--- src/rtl/br_hazard_ctrl.sv ---
// ID-stage branch hazard scheduler: tracks EX/MEM destination shadows, drives
// branch operand forwarding selects, load-use stalls and branch counters.
module br_hazard_ctrl #(
    parameter int unsigned CntWidth = 16
) (
    input  logic                clk,
    input  logic                rst,
    input  logic [31:0]         inst_ID,
    input  logic                id_valid,
    input  logic                wreg_ID,
    input  logic [4:0]          waddr_ID,
    input  logic                is_load_ID,
    input  logic                stall_ext,
    input  logic                clr_cnt,
    output logic [1:0]          FW_br_A,
    output logic [1:0]          FW_br_B,
    output logic                stall_ID,
    output logic                br_resolve_en,
    output logic [CntWidth-1:0] stall_cnt,
    output logic [CntWidth-1:0] branch_cnt
);

    localparam logic [1:0] FW_BR_ORIGIN  = 2'b00;
    localparam logic [1:0] FW_BR_EX_ALU  = 2'b01;
    localparam logic [1:0] FW_BR_MEM_ALU = 2'b10;
    localparam logic [1:0] FW_BR_MEM_MEM = 2'b11;

    localparam logic [5:0] OP_RTYPE = 6'b000000;
    localparam logic [5:0] OP_J     = 6'b000010;
    localparam logic [5:0] OP_JAL   = 6'b000011;
    localparam logic [5:0] OP_BEQ   = 6'b000100;
    localparam logic [5:0] OP_BNE   = 6'b000101;
    localparam logic [5:0] FN_JR    = 6'b001000;

    typedef struct packed {
        logic       v;
        logic [4:0] waddr;
        logic       ld;
    } slot_t;

    typedef enum logic {RUN, HOLD} state_t;

    state_t              state_q, state_d;
    slot_t               ex_s_q, ex_s_d, mem_s_q, mem_s_d;
    logic [CntWidth-1:0] stall_cnt_q, stall_cnt_d, branch_cnt_q, branch_cnt_d;

    logic [5:0] opcode, funct;
    logic [4:0] rs, rt;
    logic       is_br, is_jmp, is_jr, uses_rs, uses_rt, is_ctl, hazard;
    logic       unused_inst_bits;

    assign opcode           = inst_ID[31:26];
    assign rs               = inst_ID[25:21];
    assign rt               = inst_ID[20:16];
    assign funct            = inst_ID[5:0];
    assign unused_inst_bits = ^inst_ID[15:6];

    // Operand select for one source; an EX load hit is a hazard, so drive Origin.
    function automatic logic [1:0] fw_sel(input logic [4:0] src, input logic use_src,
                                          input slot_t ex, input slot_t mem);
        if (!use_src || src == 5'd0)        return FW_BR_ORIGIN;
        if (ex.v && ex.waddr == src)        return ex.ld ? FW_BR_ORIGIN : FW_BR_EX_ALU;
        if (mem.v && mem.waddr == src)      return mem.ld ? FW_BR_MEM_MEM : FW_BR_MEM_ALU;
        return FW_BR_ORIGIN;
    endfunction

    always_comb begin
        is_br   = (opcode == OP_BEQ) || (opcode == OP_BNE);
        is_jmp  = (opcode == OP_J) || (opcode == OP_JAL);
        is_jr   = (opcode == OP_RTYPE) && (funct == FN_JR);
        uses_rs = id_valid && (is_br || is_jr);
        uses_rt = id_valid && is_br;
        is_ctl  = id_valid && (is_br || is_jmp || is_jr);

        hazard = ex_s_q.v && ex_s_q.ld &&
                 ((uses_rs && rs != 5'd0 && ex_s_q.waddr == rs) ||
                  (uses_rt && rt != 5'd0 && ex_s_q.waddr == rt));

        FW_br_A       = fw_sel(rs, uses_rs, ex_s_q, mem_s_q);
        FW_br_B       = fw_sel(rt, uses_rt, ex_s_q, mem_s_q);
        stall_ID      = hazard;
        br_resolve_en = !hazard && !stall_ext;
    end

    // Next state: slots shift, FSM tracks the bubble cycle, counters saturate.
    always_comb begin
        state_d      = state_q;
        ex_s_d       = ex_s_q;
        mem_s_d      = mem_s_q;
        stall_cnt_d  = stall_cnt_q;
        branch_cnt_d = branch_cnt_q;

        if (!stall_ext) begin
            mem_s_d = ex_s_q;
            if (stall_ID || !id_valid) begin
                ex_s_d = '0;
            end else begin
                ex_s_d.v     = wreg_ID && (waddr_ID != 5'd0);
                ex_s_d.waddr = waddr_ID;
                ex_s_d.ld    = is_load_ID;
            end

            case (state_q)
                RUN:     state_d = hazard ? HOLD : RUN;
                HOLD:    state_d = RUN;
                default: state_d = RUN;
            endcase

            if (stall_ID && stall_cnt_q != '1) begin
                stall_cnt_d = stall_cnt_q + CntWidth'(1);
            end
        end

        if (is_ctl && br_resolve_en && branch_cnt_q != '1) begin
            branch_cnt_d = branch_cnt_q + CntWidth'(1);
        end

        if (clr_cnt) begin
            stall_cnt_d  = '0;
            branch_cnt_d = '0;
        end
    end

    always_ff @(posedge clk) begin
        if (rst) begin
            state_q      <= RUN;
            ex_s_q       <= '0;
            mem_s_q      <= '0;
            stall_cnt_q  <= '0;
            branch_cnt_q <= '0;
        end else begin
            state_q      <= state_d;
            ex_s_q       <= ex_s_d;
            mem_s_q      <= mem_s_d;
            stall_cnt_q  <= stall_cnt_d;
            branch_cnt_q <= branch_cnt_d;
        end
    end

    assign stall_cnt  = stall_cnt_q;
    assign branch_cnt = branch_cnt_q;

endmodule

--- config.mk ---
export PLATFORM = ihp-sg13g2
export DESIGN_NAME = br_hazard_ctrl
export DESIGN_NICKNAME = d
export VERILOG_FILES = /design/src/rtl/br_hazard_ctrl.sv
export SDC_FILE = /design/constraint.sdc
export NUM_CORES = 1
export LEC_CHECK = 0
export BUFFER_PORTS_ARGS = -buffer_cell sg13g2_buf_2
export CAP_MARGIN = 5
export CORE_MARGIN = 25
export CORE_UTILIZATION = 45
export CTS_BUF_LIST = sg13g2_buf_16
export CTS_CLUSTER_DIAMETER = 50
export DETAILED_ROUTE_END_ITERATION = 10
export PLACE_DENSITY = 0.68
export SLEW_MARGIN = 40
export SYNTH_ARGS = -nofsm -noshare
export SYNTH_HDL_FRONTEND = slang
export SYNTH_SLANG_ARGS = --single-unit
--- constraint.sdc ---
create_clock -name clk -period 1.8 [get_ports clk]
set_input_delay 0.18 -clock clk [delete_from_list [all_inputs] [get_ports clk]]
set_output_delay 0.18 -clock clk [all_outputs]
set_load 0.01 [all_outputs]
==> metrics.txt, run 1 <==
Synth Warn # 1; Chip Height 155 microns; Startpoint Class primary input; mux cell area share after synthesis 0.0111; Comb pwr share 0.040; post-DP HPWL 8.32 mm; DRC violations left 0; XOR/XNOR Fraction of Synth Area 0.0944; root buf cell buf_16; Reg2Reg Setup Slack 0.24 ns; outcome complete, no violations; first-pass GRT wire length 15.9 mm; worst-skew pair later-pin latency 0.16 ns; synth cell count leaders dfrbpq_1 (46), nand2_1 (36), nor2_1 (29); die area 23900 sq um; P per Cell Area 401 nW/um^2; mean post-synth cell area 15.3 sq um; Top Ports 82; total chip power 2.55 mW; crit path time final 1.68 ns; R2R depth 8; ordered list of cells on the worst path buf_2, nor4_1, a221oi_1, buf_1, a21o_1, a21oi_1, buf_1, buf_2; Net Sw Frac 0.149; Antenna Cells 0; drt pass-1 iters 4; CTS max path bufs 2; Total Nets Final 502; CP Capture Type primary output; Crit path largest cell delay 0.30 ns; share of the synthesized area in the top cell type 0.458; GRT Total Usage 0.0593; most common flop cell mapped by yosys dfrbpq_1; part of the power in registers 0.551; DR WL Metal4 184 microns; post-synthesis simple-gate area fraction 0.285; HP Start wreg_ID; 1st-iter DRT viols 124; Seq/Total Area, Yosys 0.458; vias per std cell 5.41; Yosys top cell by area dfrbpq_1; clk_skew 0.00136 ns; worst path required time 1.62 ns; Max Slew Vio Count 0; Final Hold Fails 0; Reg-to-Reg End branch_cnt[3]; critical path class primary input to primary output; Routed wire per std cell 22.4 microns; Rows 27; WL Metal3 4.46 mm; share of cells above drive strength 1 0.183; vias 2480; final wirelength 10.3 mm; GRT overflow 0; switching power 0.380 mW; TritonCTS Buffers 9; Die X 155 microns; Metal2 WL 5.64 mm; Fmax achieved 596 MHz; largest family of logic cells by synthesized area simple AND/OR/NAND/NOR gates; Pint 2.17 mW; Worst EP arrival 1.50 ns; Mapped Area 4920 sq um; WHS Endpoint ex_s_q[6]; Worst-path clk slew 0.02 ns; clock network power share 0.409; flops & latches, synth 46; final RePlAce weighted congestion 0.533; register area 2250 sq um; H-tree levels 3; Final ANT Viol Nets 0; Final Cycle Share 0.931; hold slack final 0.198 ns; Worst-Margin Slew 0.317 ns; area of the multi-input gates 2420 sq um; initial antenna violation count 0; Slowest-stage cell, CP nor4_1; max-fanout violation count 0; Peak supply drop 4450 uV; top-count cell post-synth dfrbpq_1; Initial Utilization 0.465; cell count after synthesis 322; number of port buffers 71; hold path depth 3; crit-path max FO 8; Clock Sinks 46; library cells used by synthesis 30; RSZ-0062 raised after global routing no; hold crit path type primary input to flip-flop; Pleak 286 nW; setup total negative slack 0 ns; largest net degree at the start of global routing 9; fillers 623; ranking of synthesized cells by area dfrbpq_1 (46%), xnor2_1 (7.1%), nand2_1 (5.3%); CTS tree built; Finish-stage setup viols 0; slew margin rel. 0.874; core area 10600 sq um; number of global-route vias before repair 2514; Compound-Gate Fraction of Synth Area 0.0992; max_cap viols 0; Worst R2R Start ex_s_q[2]; P&R area growth vs syn 29.2%; TAP cells 0
[power by group through the flow]
stage	clock [mW]	sequential [mW]	combinational, mW
4_1_cts	1.06	1.40	0.101
3_5_place_dp	0	1.41	0.100
6_report	1.04	1.40	0.103
3_3_place_gp	0	1.41	0.0977
5_1_grt	1.10	1.40	0.115
2_1_floorplan	0	1.41	0.0571
[kinds of logic (layout without fill, tap and decap cells)]
family,Yosys count,after routing
muxes,3,3
and+or+nand+nor,154,154
other,1,46
DFF,46,46
xor gates and xnor gates,32,32
buffers and inverters,36,127
AOI/OAI and AO/OA,50,50
[worst max-delay path, delay by kind of cell]
family / cells / cell delay [ns]
and+or+nand+nor: 1 / 0.30
buffers and inverters: 4 / 0.53
AOI/OAI and AO/OA: 3 / 0.49
[stage by stage]
stage                     instance area (sq um)  utilization  setup slack [ns]  cells
after global routing                       6350        0.600            0.0165    458
final                                      6350        0.600             0.124    458
after global placement                     5920        0.560             0.110    447
after CTS                                  6340        0.599             0.119    458
after detailed placement                   5920        0.560            0.0802    447
after floorplan                            5250            -             0.326    367
[state kept, by name, indices dropped and copies added, names as in the netlist]
signal / flops
branch_cnt: 16
ex_s_q: 7
mem_s_q: 7
stall_cnt: 16
[layout make-up]
cell class	count	area share
timing repair buffer	92	0.125
multi-input combinational	239	0.381
inverter	24	0.0206
clock buffer	9	0.0642
sequential	46	0.355
clock inverter	2	0.00171
tie	46	0.0525
[layer usage]
metal	GRT usage	part of all wire
Metal5	0	0
Metal4	0.00172	0.018
Metal3	0.0910	0.43
Metal2	0.152	0.55
[placed cells by master, fill, tap and decap left out, types with 2 or more instances in the layout]
cell type and n:
xor2_1 8, nand2_1 36, and4_1 2, xnor2_1 24, and3_1 3, nor2b_1 2, buf_1 21, o21ai_1 18
and2_1 5, nor4_2 3, nor4_1 9, buf_16 9, tiehi 46, nor3_1 18, or2_1 7, nand3_1 17
mux2_1 3, a21o_1 3, or3_1 7, inv_1 26, buf_2 71, a21oi_1 24, nor2_1 29, nand3b_1 3
dfrbpq_1 46, a221oi_1 3, nand4_1 12
[worst max path at each step]
stage,depth (start not counted),slack [ns],end,start
final,8,0.12,br_resolve_en,inst_ID[23]
after global routing,7,0.02,br_resolve_en,ex_s_q[1]
after CTS,7,0.12,br_resolve_en,ex_s_q[5]
after detailed placement,10,0.08,branch_cnt[13],inst_ID[4]
after global placement,10,0.11,branch_cnt[12],inst_ID[4]
after floorplan,7,0.33,stall_cnt[13],inst_ID[4]
[what timing repair did]
item / CTS / global route
setup endpoints to repair: 0 / 1
hold buffers: 0 / 0
gates resized for setup: 0 / 1
setup buffers: 0 / 0
(Power assumes the default switching activity.)
==> run 2: changes to the inputs <==
GPL_TIMING_DRIVEN = 0   (was not set)
==> metrics.txt, run 2 (synthesis results as in run 1) <==
outcome complete, no violations (unchanged); hold crit path type primary input to flip-flop (unchanged); 1st-iter DRT viols 165 (was 124); CTS max path bufs 2 (unchanged); clock network power share 0.410 (was 0.409); max-fanout violation count 0 (unchanged); most common cell after layout, fill and taps aside buf_2 (unchanged); Worst Path Buf+Inv 5 (was 4); number of global-route vias before repair 2650 (was 2514); final RePlAce weighted congestion 0.531 (was 0.533); ordered list of cells on the worst path buf_2, nor4_2, nand4_1, a221oi_1, a21oi_2, o21ai_1, buf_4, buf_2, buf_8, buf_4, o21ai_1, a21oi_1 (was buf_2, nor4_1, a221oi_1, buf_1, a21o_1, a21oi_1, buf_1, buf_2); clk_skew 0.00161 ns (was 0.00136 ns); Antenna Cells 0 (unchanged); vias per std cell 5.63 (was 5.41); CP Capture Type flip-flop (was primary output); critical path class primary input to flip-flop (was primary input to primary output); GRT overflow 0 (unchanged); Worst EP arrival 1.69 ns (was 1.50 ns); TAP cells 0 (unchanged); final wirelength 10.9 mm (was 10.3 mm); post-DP HPWL 8.69 mm (was 8.32 mm); number of port buffers 70 (was 71); Placed Area 5950 sq um (was 5920 sq um); drt pass-1 iters 4 (unchanged); R2R depth 11 (was 8); root buf cell buf_16 (unchanged); Peak supply drop 3790 uV (was 4450 uV); Reg2Reg Setup Slack 0.17 ns (was 0.24 ns); Max Slew Vio Count 0 (unchanged); dpl ws -0.333 ns (was 0.0802 ns); crit path time final 1.66 ns (was 1.68 ns); Finished Cell Area 6450 sq um (was 6350 sq um); Slowest-stage cell, CP a221oi_1 (was nor4_1); DR WL Metal4 479 microns (was 184 microns); H-tree levels 3 (unchanged); core area 10600 sq um (unchanged); Fmax achieved 603 MHz (was 596 MHz); Top Ports 82 (unchanged); RSZ-0062 raised after global routing no (unchanged); CTS tree built (unchanged); most frequent cells in the layout buf_2 (74), tiehi (46), dfrbpq_1 (45) (was buf_2 (71), dfrbpq_1 (46), tiehi (46)); worst-skew pair later-pin latency 0.16 ns (about the same); Worst R2R Start ex_s_q[2] (unchanged); Die X 155 microns (unchanged); Stages on worst setup path 12 (was 8); Setup WS post-layout 0.140 ns (was 0.124 ns); fillers 554 (was 623); Rows 27 (unchanged); area of the multi-input gates 2430 sq um (was 2420 sq um); vias 2612 (was 2480); Crit path largest cell delay 0.25 ns (was 0.30 ns); Net Sw Frac 0.152 (was 0.149); register area 2260 sq um (was 2250 sq um); switching power 0.388 mW (was 0.380 mW); hold path depth 3 (unchanged); Worst-path clk slew 0.02 ns (about the same); Routed wire per std cell 23.5 microns (was 22.4 microns); die area 23900 sq um (unchanged); total chip power 2.56 mW (was 2.55 mW); Pleak 293 nW (was 286 nW); post-route insts no fill 464 (was 458); part of the power in registers 0.548 (was 0.551); crit-path max FO 8 (unchanged); Critical Path Sink branch_cnt[9] (was br_resolve_en); P&R area growth vs syn 31.1% (was 29.2%); CP top delay family compound AO/OA/AOI/OAI gates (was buffers and inverters); DRC violations left 0 (unchanged); GRT Total Usage 0.0638 (was 0.0593); max_cap viols 0 (unchanged); largest net degree at the start of global routing 9 (unchanged); Final Hold Fails 0 (unchanged); P per Cell Area 397 nW/um^2 (was 401 nW/um^2); Finish-stage setup viols 0 (unchanged); Final Cycle Share 0.922 (was 0.931); Final ANT Viol Nets 0 (unchanged); Chip Height 155 microns (unchanged); Reg-to-Reg End branch_cnt[9] (was branch_cnt[3]); initial antenna violation count 0 (unchanged); slew margin rel. 0.871 (was 0.874); Total Nets Final 508 (was 502); Initial Utilization 0.465 (unchanged); Core Util, Final 0.610 (was 0.600); worst path required time 1.83 ns (was 1.62 ns); TritonCTS Buffers 9 (unchanged); Clock Sinks 46 (unchanged); hold slack final 0.194 ns (was 0.198 ns); Metal2 WL 5.63 mm (was 5.64 mm); Placed Cells 447 (unchanged); WL Metal3 4.77 mm (was 4.46 mm); hold_buf cts 0 (unchanged); share of cells above drive strength 1 0.200 (was 0.183); setup total negative slack 0 ns (unchanged); Pint 2.17 mW (about the same); first-pass GRT wire length 17.1 mm (was 15.9 mm); Startpoint Class primary input (unchanged); Comb pwr share 0.042 (was 0.040); Worst-Margin Slew 0.323 ns (was 0.317 ns); Crit. Startpoint inst_ID[4] (was inst_ID[23])
run 2: power groups by stage:
stage | registers [mW] | logic [mW] | clock network, mW
floorplan | 1.41 | 0.0571 | 0
global placement | 1.41 | 0.0984 | 0
detailed placement | 1.41 | 0.104 | 0
CTS | 1.40 | 0.105 | 1.07
global route | 1.40 | 0.120 | 1.11
finish | 1.40 | 0.107 | 1.05
run 2: worst min path at each step:
stage | from | end | slack, ns
CTS | is_load_ID | ex_s_q[0] | 0.19
finish | is_load_ID | ex_s_q[0] | 0.19
floorplan | ex_s_q[6] | ex_s_q[6] | 0.28
global placement | branch_cnt[13] | branch_cnt[13] | 0.30
detailed placement | branch_cnt[13] | branch_cnt[13] | 0.31
global route | is_load_ID | ex_s_q[0] | 0.19
run 2: cell type report:
type	instances	area share
Multi-Input combinational cell	239	0.376
Sequential cell	46	0.350
Timing Repair Buffer	86	0.119
Clock buffer	9	0.0633
Tie cell	46	0.0518
Inverter	24	0.0203
Buffer	12	0.0183
Clock inverter	2	0.00169
run 2: layer usage:
layer   vias to the layer above  global-route usage  part of all wire
Metal1                     1383                   -                 -
Metal2                     1157               0.166              0.52
Metal3                       72              0.0966              0.44
Metal4                        0            0.000574             0.044
Metal5                        -                   0                 0
run 2: worst min-delay path: stages:
cell and delay [ns]:
buf_2 0.06, inv_1 0.03, o21ai_1 0.05
run 2: timing repair:
action / in CTS / in global routing
endpoints found under the setup margin: 7 / 16
pin swaps: 3 / 3
hold endpoints to repair: 0 / 0
setup buffers: 3 / 3
resized for setup: 2 / 6
